`src/rtl/axi_bw_pkg.sv`:
```
// Shared types and helpers for the AXI read-bandwidth master.
//   state_t           : run-control FSM states.
//   AXI_* constants   : fixed AXI encodings used on the AR/R channels.
//   axsize()          : ARSIZE encoding for a given data-bus width.
//   exp_word()        : 32-bit test pattern word for global beat index g.
package axi_bw_pkg;

  typedef enum logic [1:0] {
    IDLE,
    RUN,
    DRAIN,
    DONE
  } state_t;

  localparam logic [1:0] AXI_BURST_INCR    = 2'b01;
  localparam logic [1:0] AXI_RESP_OKAY     = 2'b00;
  localparam logic [3:0] AXI_CACHE_DEFAULT = 4'b0011;

  function automatic logic [2:0] axsize(input int unsigned data_width);
    return 3'($clog2(data_width / 8));
  endfunction

  // Pattern word; the full beat is this word replicated across the data bus.
  function automatic logic [31:0] exp_word(input logic [31:0] g);
    return g;
  endfunction

endpackage

```
`src/rtl/axi_rd_chk.sv`:
```
// R-channel checker: tracks the global beat index and the beat position inside the
// current burst, and counts data-pattern mismatches, RLAST-position errors and
// non-OKAY responses.
//   clk_i, rst_i      : clock, synchronous active-high reset
//   clear_i           : start of a new run; clears index, position and counters
//   check_en_i        : enables the data-pattern comparison
//   blen_i            : ARLEN of the bursts in this run
//   r_hs_i            : R handshake this cycle
//   rdata_i/rresp_i/rlast_i : R payload
//   err_cnt_o         : pattern mismatches plus RLAST-position errors
//   resp_err_cnt_o    : beats with RRESP != OKAY
module axi_rd_chk
  import axi_bw_pkg::*;
#(
  parameter int unsigned DATA_WIDTH     = 64,
  parameter int unsigned B_BURST_LENGTH = 4,
  parameter int unsigned CNT_WIDTH      = 32
) (
  input  logic                      clk_i,
  input  logic                      rst_i,
  input  logic                      clear_i,
  input  logic                      check_en_i,
  input  logic [B_BURST_LENGTH-1:0] blen_i,
  input  logic                      r_hs_i,
  input  logic [DATA_WIDTH-1:0]     rdata_i,
  input  logic [1:0]                rresp_i,
  input  logic                      rlast_i,
  output logic [CNT_WIDTH-1:0]      err_cnt_o,
  output logic [CNT_WIDTH-1:0]      resp_err_cnt_o
);

  // One extra bit so a burst overrunning ARLEN is still seen as "past the end".
  localparam int unsigned BeatW = B_BURST_LENGTH + 1;
  localparam int unsigned SumW  = CNT_WIDTH + 1;

  logic [31:0]          g_q;
  logic [BeatW-1:0]     beat_q;
  logic [CNT_WIDTH-1:0] err_q, resp_err_q;

  logic [DATA_WIDTH-1:0] exp_data;
  logic                  at_last, data_err, last_err, resp_err;
  logic [SumW-1:0]       err_sum;

  assign exp_data = {(DATA_WIDTH / 32){exp_word(g_q)}};
  assign at_last  = (beat_q == BeatW'(blen_i));
  assign data_err = r_hs_i & check_en_i & (rdata_i != exp_data);
  // Covers both an early RLAST and a missing one on the final beat.
  assign last_err = r_hs_i & (rlast_i != at_last);
  assign resp_err = r_hs_i & (rresp_i != AXI_RESP_OKAY);
  // A single beat can carry both a data and a position error.
  assign err_sum  = {1'b0, err_q} + SumW'(data_err) + SumW'(last_err);

  always_ff @(posedge clk_i) begin
    if (rst_i || clear_i) begin
      g_q        <= '0;
      beat_q     <= '0;
      err_q      <= '0;
      resp_err_q <= '0;
    end else if (r_hs_i) begin
      g_q <= g_q + 32'd1;
      if (rlast_i) begin
        beat_q <= '0;
      end else if (!(&beat_q)) begin
        beat_q <= beat_q + BeatW'(1);
      end
      err_q <= err_sum[CNT_WIDTH] ? '1 : err_sum[CNT_WIDTH-1:0];
      if (resp_err && !(&resp_err_q)) begin
        resp_err_q <= resp_err_q + CNT_WIDTH'(1);
      end
    end
  end

  assign err_cnt_o      = err_q;
  assign resp_err_cnt_o = resp_err_q;

endmodule

```
`src/rtl/axi_mst_rd_bw.sv`:
```
// AXI3 read master for DDR read-bandwidth measurement. Issues NBURST INCR bursts of
// BLEN+1 beats from ADDR with at most MAX_OUTSTANDING in flight, checks the returned
// data pattern and reports cycle/beat/error counters.
//   clk, rst          : clock, synchronous active-high reset
//   m_axi_ar*         : read address channel (master side)
//   m_axi_r*          : read data channel (master side)
//   START_REG         : level; rising edge in IDLE/DONE starts a run
//   ADDR/NBURST/BLEN/CHECK_EN_REG : run configuration, latched at start
//   IDLE_REG/DONE_REG : status
//   CYCLES/BEATS/ERR/RESP_ERR_REG : saturating statistics counters
module axi_mst_rd_bw
  import axi_bw_pkg::*;
#(
  parameter int unsigned ID_WIDTH        = 6,
  parameter int unsigned DATA_WIDTH      = 64,
  parameter int unsigned B_BURST_LENGTH  = 4,
  parameter int unsigned MAX_OUTSTANDING = 8,
  parameter int unsigned CNT_WIDTH       = 32
) (
  input  logic                      clk,
  input  logic                      rst,
  output logic [ID_WIDTH-1:0]       m_axi_arid,
  output logic [31:0]               m_axi_araddr,
  output logic [B_BURST_LENGTH-1:0] m_axi_arlen,
  output logic [2:0]                m_axi_arsize,
  output logic [1:0]                m_axi_arburst,
  output logic [1:0]                m_axi_arlock,
  output logic [3:0]                m_axi_arcache,
  output logic [2:0]                m_axi_arprot,
  output logic [3:0]                m_axi_arqos,
  output logic                      m_axi_arvalid,
  input  logic                      m_axi_arready,
  input  logic [ID_WIDTH-1:0]       m_axi_rid,
  input  logic [DATA_WIDTH-1:0]     m_axi_rdata,
  input  logic [1:0]                m_axi_rresp,
  input  logic                      m_axi_rlast,
  input  logic                      m_axi_rvalid,
  output logic                      m_axi_rready,
  input  logic                      START_REG,
  input  logic [31:0]               ADDR_REG,
  input  logic [31:0]               NBURST_REG,
  input  logic [B_BURST_LENGTH-1:0] BLEN_REG,
  input  logic                      CHECK_EN_REG,
  output logic                      IDLE_REG,
  output logic                      DONE_REG,
  output logic [CNT_WIDTH-1:0]      CYCLES_REG,
  output logic [CNT_WIDTH-1:0]      BEATS_REG,
  output logic [CNT_WIDTH-1:0]      ERR_REG,
  output logic [CNT_WIDTH-1:0]      RESP_ERR_REG
);

  localparam int unsigned OstW = $clog2(MAX_OUTSTANDING) + 1;

  state_t state_q, state_d;

  logic                      start_q, start_rise;
  logic [31:0]               addr_q, nburst_q, issued_q, completed_q, burst_bytes;
  logic [B_BURST_LENGTH-1:0] blen_q;
  logic                      check_en_q;
  logic [OstW-1:0]           ost_q;
  logic [CNT_WIDTH-1:0]      cycles_q, beats_q;
  logic                      ar_hs, r_hs, r_last_hs, last_ar, all_done, busy;

  // RID is not used: every burst carries ID 0 and returns in order.
  logic unused_rid;
  assign unused_rid = ^m_axi_rid;

  assign busy       = (state_q == RUN) || (state_q == DRAIN);
  assign start_rise = START_REG && !start_q && ((state_q == IDLE) || (state_q == DONE));
  assign ar_hs      = m_axi_arvalid && m_axi_arready;
  assign r_hs       = m_axi_rvalid && m_axi_rready;
  assign r_last_hs  = r_hs && m_axi_rlast;
  assign last_ar    = ar_hs && ((issued_q + 32'd1) == nburst_q);
  // Leave DRAIN on the cycle of the final RLAST so CYCLES includes that cycle.
  assign all_done   = (completed_q + 32'(r_last_hs)) == nburst_q;
  assign burst_bytes = (32'(blen_q) + 32'd1) << axsize(DATA_WIDTH);

  always_comb begin
    state_d = state_q;
    unique case (state_q)
      IDLE, DONE: if (start_rise) state_d = (NBURST_REG == 32'd0) ? DONE : RUN;
      RUN:        if (last_ar) state_d = DRAIN;
      DRAIN:      if (all_done) state_d = DONE;
      default:    state_d = IDLE;
    endcase
  end

  // Tracks START through reset too, so a level held across reset is not an edge.
  always_ff @(posedge clk) begin
    start_q <= START_REG;
  end

  always_ff @(posedge clk) begin
    if (rst) state_q <= IDLE;
    else     state_q <= state_d;
  end

  always_ff @(posedge clk) begin
    if (rst) begin
      addr_q      <= '0;
      nburst_q    <= '0;
      blen_q      <= '0;
      check_en_q  <= 1'b0;
      issued_q    <= '0;
      completed_q <= '0;
      ost_q       <= '0;
      cycles_q    <= '0;
      beats_q     <= '0;
    end else if (start_rise) begin
      addr_q      <= ADDR_REG;
      nburst_q    <= NBURST_REG;
      blen_q      <= BLEN_REG;
      check_en_q  <= CHECK_EN_REG;
      issued_q    <= '0;
      completed_q <= '0;
      ost_q       <= '0;
      cycles_q    <= '0;
      beats_q     <= '0;
    end else begin
      if (ar_hs) begin
        issued_q <= issued_q + 32'd1;
        addr_q   <= addr_q + burst_bytes;
      end
      if (r_last_hs) completed_q <= completed_q + 32'd1;
      // Guard against a stray RLAST with nothing in flight.
      unique case ({ar_hs, r_last_hs && (ost_q != '0)})
        2'b10:   ost_q <= ost_q + OstW'(1);
        2'b01:   ost_q <= ost_q - OstW'(1);
        default: ost_q <= ost_q;
      endcase
      if (busy && !(&cycles_q)) cycles_q <= cycles_q + CNT_WIDTH'(1);
      if (r_hs && !(&beats_q))  beats_q  <= beats_q + CNT_WIDTH'(1);
    end
  end

  // ARVALID cannot drop before ARREADY: issued and ost only move on a handshake
  // (ost can also fall, which only keeps the request asserted).
  assign m_axi_arvalid = (state_q == RUN) && (issued_q < nburst_q) &&
                         (ost_q < OstW'(MAX_OUTSTANDING));
  assign m_axi_araddr  = addr_q;
  assign m_axi_arlen   = blen_q;
  // Fixed fields read as zero when no request is presented.
  assign m_axi_arsize  = m_axi_arvalid ? axsize(DATA_WIDTH) : 3'd0;
  assign m_axi_arburst = m_axi_arvalid ? AXI_BURST_INCR : 2'b00;
  assign m_axi_arcache = m_axi_arvalid ? AXI_CACHE_DEFAULT : 4'b0000;
  assign m_axi_arid    = '0;
  assign m_axi_arlock  = '0;
  assign m_axi_arprot  = '0;
  assign m_axi_arqos   = '0;
  assign m_axi_rready  = busy;

  assign IDLE_REG   = (state_q == IDLE) || (state_q == DONE);
  assign DONE_REG   = (state_q == DONE);
  assign CYCLES_REG = cycles_q;
  assign BEATS_REG  = beats_q;

  axi_rd_chk #(
    .DATA_WIDTH    (DATA_WIDTH),
    .B_BURST_LENGTH(B_BURST_LENGTH),
    .CNT_WIDTH     (CNT_WIDTH)
  ) u_chk (
    .clk_i         (clk),
    .rst_i         (rst),
    .clear_i       (start_rise),
    .check_en_i    (check_en_q),
    .blen_i        (blen_q),
    .r_hs_i        (r_hs),
    .rdata_i       (m_axi_rdata),
    .rresp_i       (m_axi_rresp),
    .rlast_i       (m_axi_rlast),
    .err_cnt_o     (ERR_REG),
    .resp_err_cnt_o(RESP_ERR_REG)
  );

endmodule

```
`config.mk`:
```
export PLATFORM = ihp-sg13g2
export DESIGN_NAME = axi_mst_rd_bw
export DESIGN_NICKNAME = d
export VERILOG_FILES = /design/src/rtl/axi_bw_pkg.sv /design/src/rtl/axi_rd_chk.sv /design/src/rtl/axi_mst_rd_bw.sv
export SDC_FILE = /design/constraint.sdc
export NUM_CORES = 1
export LEC_CHECK = 0
export BUFFER_PORTS_ARGS = -buffer_cell sg13g2_buf_1
export CAP_MARGIN = 20
export CORE_UTILIZATION = 58
export DETAILED_ROUTE_END_ITERATION = 12
export GPL_TIMING_DRIVEN = 0
export HOLD_SLACK_MARGIN = 0.08
export PLACE_DENSITY = 0.82
export SLEW_MARGIN = 30
export SYNTH_ARGS = -nofsm -noshare
export SYNTH_HDL_FRONTEND = slang
export SYNTH_SLANG_ARGS = --single-unit
```
`constraint.sdc`:
```
create_clock -name clk -period 2.2 [get_ports clk]
set_input_delay 0.44 -clock clk [delete_from_list [all_inputs] [get_ports clk]]
set_output_delay 0.44 -clock clk [all_outputs]
set_load 0.02 [all_outputs]
```
* Word level (Yosys, flattened, before mapping)
Cells that the tools add are included.
Cells by class: add/sub/neg operators 14, $lt $le $gt $ge 2, eq/ne operators 14, multiplexer cells 14, bitwise operators 4, reductions and logical operators 34
Operators by type and width (number):
- $add 32x1->32 const B | 6
- $mux 32 | 3
- $reduce_and 32->1 | 3
- $eq 32x32->1 | 2
- $ne 64x64->1 | 1
- $add 32x1->33 | 1
- $add 33x1->33 | 1
- $add 32x1->32 | 1
- $add 32x8->32 | 1
- $logic_not 32->1 | 1
- $lt 32x32->1 | 1
- $logic_and 1x1->1 | 12
- $mux 2 | 6
- $mux 5 | 2
- $pmux 4 s2 | 1
- $eq 2x2->1 const B | 3
- $ne 2x2->1 const B | 3
- $pmux 2 s3 | 1
- $reduce_bool 2->1 | 3
- $add 4x1->5 const B | 1
- $add 5x1->5 const B | 1
- $eq 5x4->1 | 1
- $reduce_and 5->1 | 1
- $add 4x1->4 const B | 1
- other kinds (14) | 25
Storage, ports and cells: flip-flop bits (word level) 305, input port bits 147, output and inout port bits 192, word-level logic and storage cells 97

* Longest topological paths before layout
Gate-level depths: netlist of run 1.
depth in word-level cells 8, mapped depth 16, depth with buffers taken out 10

* By module
A second synthesis of run 1 with hierarchy kept.
Second synthesis, totals: cells, all modules 2259, area, all modules 34200.8 um^2
Modules (own cells, without submodules):
- axi_mst_rd_bw | times used 1, cells each 1591, area an instance 23349.0 um^2, sequential area each 9993.7 um^2
- axi_rd_chk | times used 1, cells each 668, area an instance 10851.8 um^2, sequential area each 4947.9 um^2

* Worst setup path after synthesis of run 1
OpenSTA, ideal clock, no wires.
path type input to register, start in m_axi_rvalid, end reg u_chk.g_q[30], setup time 0.122 ns, arrival time 1.900 ns, required time 2.078 ns, path slack 0.178 ns, stages on the path 14, path buffers 5, cell sequence buf_1 -> inv_1 -> nor3_2 -> and4_1 -> buf_8 -> and4_1 -> buf_8 -> and3_2 -> buf_8 -> and3_2 -> buf_8 -> nand2_1 -> xor2_1 -> nor2_1
Between the ends: longest elaborated chain between the ends 1
Ends and longest elaborated chain:
- from (decl) | line axi_mst_rd_bw.sv:37 | input logic m_axi_rvalid,
- $logic_and 1x1->1 | line axi_mst_rd_bw.sv:71 | assign r_hs = m_axi_rvalid && m_axi_rready;
- to (signal assigned) | line axi_rd_chk.sv:60 | g_q <= g_q + 32'd1;
- to (decl) | line axi_rd_chk.sv:36 | logic [31:0] g_q;
Every way passes these cells. A chain may end at the register's enable or synchronous reset.

* Worst setup path after layout of run 1
start reg issued_q[10], end out m_axi_arcache[0]
Between the ends: longest elaborated chain between the ends 4
Ends and longest elaborated chain:
- from (decl) | line axi_mst_rd_bw.sv:57 | logic [31:0] addr_q, nburst_q, issued_q, completed_q, burst_bytes;
- from (signal assigned) | line axi_mst_rd_bw.sv:121 | issued_q <= issued_q + 32'd1;
- $lt 32x32->1 | line axi_mst_rd_bw.sv:138 | assign m_axi_arvalid = (state_q == RUN) && (issued_q < nburst_q) &&
- $logic_and 1x1->1 (2 in series) | line axi_mst_rd_bw.sv:138
- $mux 2 | line axi_mst_rd_bw.sv:145 | assign m_axi_arcache = m_axi_arvalid ? AXI_CACHE_DEFAULT : 4'b0000;
- to (decl) | line axi_mst_rd_bw.sv:28 | output logic [3:0] m_axi_arcache,
Every way passes these cells.

==> flow_summary.json, run 1 <==
{
  "pre_cts_ws_ps": -849.1,
  "clk_latency_ps": 310,
  "grt_util_metal3_pct": 21.59,
  "crit_required_ps": 1760,
  "skew_ps": 11.38,
  "peakVddDrop_v": 0.009934,
  "ys_types": 38,
  "tapCellCount": 0,
  "layout_common_cells": "buf_1, tiehi, dfrbpq_1",
  "ctsHtreeMaxLevel": 3,
  "worst_slack_ps": -306.5,
  "crit_top_cell": "buf_16",
  "ant_nets": 0,
  "cp-end-kind": "primary output",
  "cts_made_buffers": 48,
  "tightestPinTransition_ps": 367.8,
  "cpLargestDelayFamily": "buffers and inverters",
  "layout-drive-gt1-share_pct": 9.273,
  "place.gp.congestion": 0.5817,
  "max_freq_ghz": 0.3990,
  "core_um2": 60860,
  "p_leak_uw": 1.304,
  "drv_fanout": 0,
  "path_max_fanout": 4,
  "cts_tree": "done",
  "fin_tns_setup_ps": -2626,
  "crit_chain": "buf_8 > nand2b_1 > nand4_1 > a221oi_1 > nand4_1 > a221oi_1 > a221oi_1 > buf_2 > buf_8 > buf_16 > buf_16 > buf_16 > buf_16",
  "reg2reg_from": "issued_q[7]$_SDFFE_PP0P_",
  "path_class": "flip-flop to primary output",
  "clock_sinks": 305,
  "die_h_um": 283.1,
  "drc": 0,
  "avgSynthCellArea_um2": 14.89,
  "diodes": 0,
  "dp_hpwl_um": 71550,
  "ys_seq_area_share_pct": 41.84,
  "die_w_um": 283.1,
  "start_util_pct": 58.68,
  "power_frac_seq_pct": 57.4,
  "numPortBuffers": 309,
  "vias": 19029,
  "placed_cell_area_um2": 40970,
  "hold_buffers": 0,
  "cpPeakStageDelay_ps": 230,
  "power.internal_uw": 11030,
  "maxCapViolations": 0,
  "status": "finished with violations",
  "grt_max_degree": 9,
  "p_clk_share_pct": 34.8,
  "slew_headroom_pct": 85.33,
  "fill_cells": 2802,
  "p_sw_uw": 2383,
  "grt_pass1_vias": 18342,
  "hold_viol_final": 0,
  "area_growth_pct": 23.72,
  "min_period_over_period_pct": 113.9,
  "final.min_clock_period_ps": 2507,
  "rsz0062_at_grt": "yes",
  "placementRows": 65,
  "failed_checks": "setup timing",
  "setup_violations": 22,
  "hold_path.class": "primary input to flip-flop",
  "first_pass_iters": 5,
  "p_sw_share_pct": 17.76,
  "hold_slack_ps": 274.8,
  "vias_per_cell": 5.961,
  "post_drt_wl_per_cell_um": 28.27,
  "power_density_nw_per_um2": 303.6,
  "syn-cell-area_um2": 35710,
  "grtUsagemetal2_pct": 34.40,
  "cts.path.max_buffers": 3,
  "critPathBufInv": 7,
  "ys_seq_elements": 305,
  "io_pins": 339,
  "cts_root_buf": "buf_8",
  "slowest_stage": "nand4_1",
  "die_area_um2": 80170,
  "fin_nets": 3338,
  "clkTransAtPathRegs_ps": 30,
  "antenna_found_initial": 0,
  "top_usage_layer": "Metal2",
  "grt_overflow": 0,
  "worstSetupStartpointType": "flip-flop",
  "grt_pass1_wl_um": 132600,
  "drv_slew": 0,
  "drt-initial-drc-count": 1492,
  "finalWirelength_um": 90240,
  "metal4_usage_pct": 2.080,
  "grt_usage_pct": 14.14,
  "crit_start": "issued_q[10]$_SDFFE_PP0P_",
  "comb_power_share_pct": 7.8,
  "syn_inst": 2398,
  "layout_commonest_cell": "buf_1",
  "stdcell_area_um2": 44180,
  "yosysWarningCount": 1,
  "cp.arrival_ps": 2070,
  "hold_start": "START_REG"
}
## state kept, by name, summed over array words and instances (netlist names), 5 cells and up
| signal | cells |
|---|---|
| BEATS_REG | 32 |
| CYCLES_REG | 32 |
| completed_q | 32 |
| issued_q | 32 |
| m_axi_araddr | 32 |
| nburst_q | 32 |
| u_chk.beat_q | 5 |
| u_chk.err_cnt_o | 32 |
| u_chk.g_q | 32 |
| u_chk.resp_err_cnt_o | 32 |
## per-layer routing
layer	share of wire [%]	wire length, um	vias to the layer above
Metal3	42	38350	910
Metal2	49	43890	8594
Metal1	-	-	9477
Metal5	0.32	285	-
Metal4	8.6	7718	48
## layout make-up
cell class	instances	area, um2	share of cell area (%)
Sequential cell	305	14990	33.92
Timing Repair Buffer	470	4017	9.092
Tie cell	324	2351	5.322
Inverter	61	342.9	0.7761
Clock inverter	1	5.443	0.01232
Buffer	291	2745	6.213
Clock buffer	50	2072	4.690
Multi-Input combinational cell	1690	17660	39.98
## worst register-to-register path, stage by stage, from the launching register on
cell      delay, ps
dfrbpq_2        190
buf_8            80
nand2b_1         70
buf_1            80
buf_1            70
buf_1            70
buf_1            70
buf_1            70
buf_1            80
buf_1            80
buf_1            70
buf_1            70
buf_1            70
buf_1            70
buf_1            60
buf_1            70
buf_1            70
buf_1            70
buf_1            70
mux2_1          110
nand4_1         150
nor4_2          190
nand4_1         230
a21oi_1         110
a21o_1          100
## metrics by stage
step | total power (uW) | util [%] | std cells
final | 13410 | 72.60 | 3192
after global routing | 13720 | 72.60 | 3192
after CTS | 13350 | 71.70 | 3176
after detailed placement | 8655 | 67.33 | 3123
after global placement | 8578 | 66.21 | 3029
after floorplan | 8279 | - | 2720
## cell families after synthesis
| logic type | share of synthesized area, % |
|---|---|
| AO/OA/AOI/OAI | 8.077 |
| XOR/XNOR | 12.40 |
| buffers and inverters | 9.283 |
| flip-flops | 41.84 |
| multiplexers | 0.7113 |
| other | 0.04065 |
| AND/OR/NAND/NOR | 27.65 |
## cell usage after synthesis, drive strengths merged
library cell  number  share of area (%)
a221oi            25                1.0
inv               61               0.95
xor2             192                7.8
or2               15               0.38
nor4              54                1.8
and3              44                1.6
a22oi             19               0.58
tielo              1              0.020
dfrbpq           305                 42
tiehi              1              0.020
nand3b             8               0.28
nor3              58                1.6
nor2             253                5.2
and4              34                1.4
or3               19               0.68
nand2b            42                1.1
nor2b             39               0.99
a21oi            152                3.9
o21ai             81                2.1
mux2              14               0.71
a21o              15               0.53
nand2            205                4.2
nand4            105                3.2
and2              63                1.6
nand3            130                3.3
buf              340                8.3
or4               10               0.41
xnor2            113                4.6
## path summary, 6_finish.rpt
| kind | endpoint | slack [ps] | cells past startpoint |
|---|---|---|---|
| max | m_axi_arcache[0] | -310 | 13 |
| min | start_q$_DFF_P_ | 270 | 1 |
| max reg2reg | state_q[1]$_SDFFE_PP0P_ | -260 | 24 |
| min reg2reg | u_chk.err_cnt_o[23]$_SDFFE_PP0P_ | 300 | 2 |
## power by group through the flow
stage                     clock network (uW)  registers, uW  logic (uW)
final                                   4670           7700        1050
after floorplan                            0           7750         533
after global routing                    4880           7700        1140
after detailed placement                   0           7730         930
after global placement                     0           7720         857
after CTS                               4680           7680         990
## what timing repair did
item | in CTS | in global routing
endpoints found under the hold margin | 0 | 0
setup buffers | 20 | 67
endpoints found under the setup margin | 225 | 130
pin swaps | 28 | 52
gates resized for setup | 98 | 80
Power figures use the tool's default switching activity.
==> run 2: changes to the inputs <==
Settings changed: ABC_AREA from default to 1, CORE_UTILIZATION 58 to 57.
==> flow_summary.json, run 2 <==
{
  "status": "finished with violations",
  "failed_checks": "setup timing",
  "place.gp.congestion": 0.5943,
  "syn_inst": 2328,
  "min_period_over_period_pct": 146.8,
  "antenna_found_initial": 0,
  "ys_seq_area_share_pct": 45.91,
  "slew_headroom_pct": 87.14,
  "grt_pass1_wl_um": 141300,
  "netlist.area_leader.share_pct": 45.91,
  "diodes": 0,
  "synthMuxAreaShare_pct": 0,
  "skew_ps": 18.24,
  "grt_max_degree": 9,
  "drv_fanout": 0,
  "post_drt_wl_per_cell_um": 29.25,
  "p_leak_uw": 0.9706,
  "fin_nets": 3694,
  "cts.path.max_buffers": 3,
  "drt-initial-drc-count": 1944,
  "hold_depth": 1,
  "start_util_pct": 58.21,
  "layout_common_cells": "buf_1, tiehi, dfrbpq_1",
  "cp.arrival_ps": 3410,
  "placementRows": 62,
  "crit_required_ps": 2370,
  "die_area_um2": 75050,
  "clkTransAtPathRegs_ps": 30,
  "tapCellCount": 0,
  "vias_per_cell": 6.151,
  "cp-end-kind": "flip-flop",
  "grt_pass1_vias": 19967,
  "vias": 21822,
  "hold-path-endpoint": "start_q$_DFF_P_",
  "area_growth_pct": 41.30,
  "path_max_fanout": 4,
  "cts_made_buffers": 48,
  "hold_path.class": "primary input to flip-flop",
  "numPortBuffers": 312,
  "synth_compound_area_share_pct": 9.224,
  "drc": 0,
  "synth_comb_area_leader": "simple AND/OR/NAND/NOR gates",
  "path_class": "flip-flop to flip-flop",
  "synth_top_cell_by_area": "dfrbpq_1",
  "layout_commonest_cell": "buf_1",
  "power_density_nw_per_um2": 317.5,
  "setup_violations": 147,
  "core_um2": 55910,
  "fill_cells": 2013,
  "synthXorXnorAreaFrac_pct": 7.270,
  "clk_latency_ps": 320,
  "tightestPinTransition_ps": 322.5,
  "grt_usage_pct": 15.78,
  "syn-cell-area_um2": 32540,
  "layout-drive-gt1-share_pct": 17.45,
  "final.min_clock_period_ps": 3230,
  "avgSynthCellArea_um2": 13.98,
  "reg2reg_from": "m_axi_arlen[0]$_SDFFE_PP0P_",
  "worstSetupStartpointType": "flip-flop",
  "max_freq_ghz": 0.3096,
  "die_w_um": 274.0,
  "ant_nets": 0,
  "worst_slack_ps": -1030,
  "cts_root_buf": "buf_8",
  "hold_start": "START_REG",
  "yosys_most_used_dff": "dfrbpq_1",
  "hold_buffers": 0,
  "synth_common_cells": "nor2_1, dfrbpq_1, inv_1",
  "grt_overflow": 0,
  "maxCapViolations": 0,
  "first_pass_iters": 5,
  "hold_viol_final": 0,
  "clock_sinks": 305,
  "ctsHtreeMaxLevel": 3,
  "yosys.area_share.simple_pct": 28.28,
  "die_h_um": 274.0,
  "peakVddDrop_v": 0.006674,
  "ys_seq_elements": 305,
  "io_pins": 339,
  "synth_most_common_cell": "nor2_1",
  "rr_worst_depth": 24,
  "synthTopCellsByArea": "dfrbpq_1, nor2_1, nor3_1",
  "worstReg2RegEnd": "m_axi_araddr[30]$_SDFFE_PP0P_",
  "dp_hpwl_um": 63510,
  "rsz0062_at_grt": "yes",
  "crit_start": "m_axi_arlen[0]$_SDFFE_PP0P_",
  "finalWirelength_um": 103800,
  "total_power_uw": 14600,
  "drv_slew": 0,
  "hold_slack_ps": 241.0,
  "cts_tree": "done",
  "yosysWarningCount": 1,
  "rrSetupSlack_ps": -1030,
  "ys_types": 38
}
## run 2: timing repair
| action | CTS | global route |
|---|---|---|
| hold endpoints to repair | 0 | 0 |
| gates cloned | 0 | 0 |
| endpoints found under the setup margin | 192 | 234 |
| resized for setup | 230 | 306 |
| pin swaps | 119 | 173 |
| setup buffers | 503 | 270 |
## run 2: worst max-delay path by stage
stage,end,slack [ps],cells past startpoint
after CTS,state_q[1]$_SDFFE_PP0P_,-580,25
after global placement,state_q[1]$_SDFFE_PP0P_,-970,23
after global routing,m_axi_araddr[30]$_SDFFE_PP0P_,-1150,24
after detailed placement,u_chk.g_q[27]$_SDFFE_PP0P_,-1100,29
final,m_axi_araddr[30]$_SDFFE_PP0P_,-1030,24
after floorplan,state_q[1]$_SDFFE_PP0P_,-430,25
## run 2: power breakdown
group          switching, uW  internal, uW  total [uW]
Sequential               115          7760        7870
Clock                   1720          3000        4730
Combinational           1220           788        2000
## run 2: cells by family (layout without fill, tap and decap cells)
| logic type | count (synthesis) | in the layout |
|---|---|---|
| xor+xnor | 163 | 163 |
| flops | 305 | 305 |
| simple gates | 1077 | 1077 |
| compound gates | 317 | 317 |
| other cells | 2 | 324 |
| buf+inv | 464 | 1362 |
## run 2: worst max-delay path, stage by stage, from the launching register on
cell,delay (ps)
dfrbpq_2,200
buf_8,80
buf_16,70
buf_1,90
nor2b_1,130
a21oi_1,190
o21ai_1,240
nand2_1,120
nand2_2,50
nand2_2,50
nand2_2,40
nand4_1,130
buf_2,130
nor3_2,90
nand4_1,200
nor3_2,200
nand2_2,100
nor4_2,210
nand4_1,200
buf_2,160
nor2_2,120
nand2_2,100
nand2b_1,50
nand3_1,70
a21oi_1,70
## run 2: layer usage
layer | part of all wire (%) | wire length [um] | global-route usage, %
Metal5 | 0.27 | 283 | 0
Metal3 | 38 | 39770 | 22.21
Metal4 | 14 | 14320 | 3.033
Metal2 | 48 | 49380 | 40.09
## run 2: cell type report
class	instances	area, um2	share of cell area (%)
Tie cell	324	2351	5.113
Buffer	141	1354	2.943
Sequential cell	305	14990	32.61
Timing Repair Buffer	878	7388	16.07
Multi-Input combinational cell	1557	16060	34.93
Clock inverter	1	5.443	0.01184
Clock buffer	50	2072	4.506
Inverter	292	1756	3.819
## run 2: through the flow
stage	area (um2)	util (%)	setup slack, ps	TNS, ps	std cells
finish	45990	82.25	-1030	-55210	3548
detailed placement	37990	67.95	-1098	-87790	3021
floorplan	35300	-	-425.4	-6715	2650
global route	45990	82.25	-1148	-77580	3548
CTS	44350	79.33	-577.7	-28210	3529
global placement	37560	67.19	-974.1	-44100	2962
==> run 3: changes to the inputs <==
Settings changed: CORE_UTILIZATION 57 to 58, PLACE_DENSITY 0.82 to 0.83, SYNTH_HIERARCHICAL from default to 1.
==> flow_summary.json, run 3 <==
{
  "status": "finished with violations",
  "failed_checks": "setup timing",
  "cts.path.max_buffers": 3,
  "crit_required_ps": 2380,
  "fill_cells": 1762,
  "crit_cells": 26,
  "cpPeakStageDelay_ps": 200,
  "path_max_fanout": 3,
  "cts_root_buf": "buf_8",
  "hold_path.class": "primary input to flip-flop",
  "die_area_um2": 76100,
  "placed_cell_area_um2": 39000,
  "avgSynthCellArea_um2": 13.81,
  "clock_sinks": 305,
  "metal3_length_um": 44480,
  "cp.arrival_ps": 3070,
  "syn-cell-area_um2": 33650,
  "total_power_uw": 18290,
  "start_util_pct": 58.75,
  "seqCellArea_um2": 15000,
  "diodes": 0,
  "numPortBuffers": 313,
  "rr_worst_depth": 26,
  "crit_start": "CYCLES_REG[2]$_SDFFE_PP0P_",
  "max_freq_ghz": 0.3457,
  "drt-initial-drc-count": 2727,
  "reg2reg_from": "CYCLES_REG[2]$_SDFFE_PP0P_",
  "skew_ps": 21.59,
  "pre_cts_ws_ps": -1313,
  "dp_hpwl_um": 66570,
  "crit_end": "CYCLES_REG[28]$_SDFFE_PP0P_",
  "place.gp.congestion": 0.5722,
  "maxCapViolations": 0,
  "fin_nets": 4068,
  "area_growth_pct": 46.89,
  "ant_nets": 0,
  "hold_viol_final": 0,
  "tapCellCount": 0,
  "worst_slack_ps": -692.6,
  "grt_pass1_vias": 22747,
  "syn_inst": 2436,
  "post_drt_wl_per_cell_um": 30.78,
  "multi_input_area_um2": 17480,
  "ys_seq_elements": 305,
  "cts_made_buffers": 48,
  "drv_slew": 0,
  "critPathBufInv": 5,
  "layout-drive-gt1-share_pct": 17.72,
  "worstReg2RegEnd": "CYCLES_REG[28]$_SDFFE_PP0P_",
  "rsz0062_at_grt": "yes",
  "synth_common_cells": "nor2_1, inv_1, dfrbpq_1",
  "vias": 24932,
  "setup_violations": 164,
  "yosysWarningCount": 4,
  "final.min_clock_period_ps": 2893,
  "layout_commonest_cell": "buf_1",
  "power_density_nw_per_um2": 370.0,
  "synthTopCellsByArea": "dfrbpq_1, nor2_1, xnor2_1",
  "ys_seq_area_share_pct": 44.41,
  "grt_overflow": 0,
  "clk_latency_ps": 320,
  "cp-end-kind": "flip-flop",
  "slew_headroom_pct": 87.93,
  "vias_per_cell": 6.357,
  "netlist.area_leader.share_pct": 44.41,
  "path_class": "flip-flop to flip-flop",
  "synth_most_common_cell": "nor2_1",
  "stdcell_area_um2": 49420,
  "cts_tree": "done",
  "rrSetupSlack_ps": -690,
  "placementRows": 63,
  "io_pins": 339,
  "metal2Wirelength_um": 54440,
  "cpLargestDelayFamily": "simple AND/OR/NAND/NOR gates",
  "synth_top_cell_by_area": "dfrbpq_1",
  "route.metal4.wl_um": 21590,
  "slowest_stage": "dfrbpq_2",
  "drc": 0,
  "antenna_found_initial": 0,
  "ctsHtreeMaxLevel": 3,
  "peakVddDrop_v": 0.01267,
  "grt_max_degree": 9,
  "yosys_most_used_dff": "dfrbpq_1",
  "min_period_over_period_pct": 131.5,
  "layout_common_cells": "buf_1, tiehi, dfrbpq_1",
  "finalWirelength_um": 120700,
  "grt_pass1_wl_um": 166600,
  "die_w_um": 275.9,
  "worstSetupStartpointType": "flip-flop",
  "ys_types": 39,
  "drv_fanout": 0,
  "first_pass_iters": 5,
  "p_leak_uw": 0.9141,
  "grt_usage_pct": 18.66,
  "clkTransAtPathRegs_ps": 30,
  "core_um2": 57270,
  "hold_depth": 1,
  "die_h_um": 275.9,
  "tightestPinTransition_ps": 302.5
}
## run 3: how the worst min path moves through the flow
stage | start | to
after floorplan | issued_q[17]$_SDFFE_PP0P_ | issued_q[17]$_SDFFE_PP0P_
after global routing | START_REG | start_q$_DFF_P_
after detailed placement | u_chk/beat_q[0]$_SDFFE_PP0P_ | u_chk/beat_q[0]$_SDFFE_PP0P_
after global placement | u_chk/beat_q[0]$_SDFFE_PP0P_ | u_chk/beat_q[0]$_SDFFE_PP0P_
final | START_REG | start_q$_DFF_P_
after CTS | START_REG | start_q$_DFF_P_
## run 3: worst reg2reg max path: stages (launching register included)
cell and delay [ps]:
dfrbpq_2 200, nand3_1 160, nor2b_2 100, nand2_2 80, nor2b_2 70, buf_2 90
nand2_2 60, nor2b_1 80, inv_1 70, nor3_2 110, and3_1 150, inv_2 50
nor2_2 90, nand4_1 200, nand2b_1 150, nor2b_2 60, nand2_2 70, nor2b_2 100
nand3_1 100, nor4_2 140, nand2_2 90, nor2_2 80, nand3_1 150, buf_2 140
inv_4 40, nor2_2 30, nor3_2 100
## run 3: repair_timing
item	CTS	global route
resized for setup	264	365
setup endpoints to repair	254	224
setup buffers	797	300
pin swaps	173	205
hold buffers	0	0
## run 3: metrics by stage
stage	hold WS (ps)	instances	TNS [ps]	utilization, %
after global routing	233.7	3922	-76640	86.30
after global placement	276.0	3070	-77070	67.21
after CTS	237.8	3934	-22120	83.35
after detailed placement	282.6	3141	-120710	68.11
after floorplan	264.4	2757	-14590	-
final	263.8	3922	-52010	86.30
## run 3: cell families after synthesis
logic type,Yosys count,synth area share (%)
AOI/OAI and AO/OA,359,10.07
buffers and inverters,440,8.170
other,3,0.06471
DFF,305,44.41
xor gates and xnor gates,192,8.283
muxes,1,0.05393
and+or+nand+nor,1136,28.95
## run 3: cell type report
class                   instances  area share [%]
clock inverters                 1         0.01101
plain buffers                 109           2.247
inverters                     324           3.965
repair buffers               1121           19.09
flip-flops and latches        305           30.36
multi-input cells            1688           35.38
clock buffers                  50           4.193
tie cells                     324           4.758
## run 3: metal layers
layer   share of wire [%]  up-vias  track usage (%)
Metal4                 18       41            5.505
Metal1                  -    10862                -
Metal3                 37     2579            24.50
Metal5               0.16        -                0
Metal2                 45    11450            47.76
## run 3: report_power, final
part / switching [uW] / internal (uW)
logic: 2890 / 2100
clock network: 1800 / 3000
registers: 343 / 8150
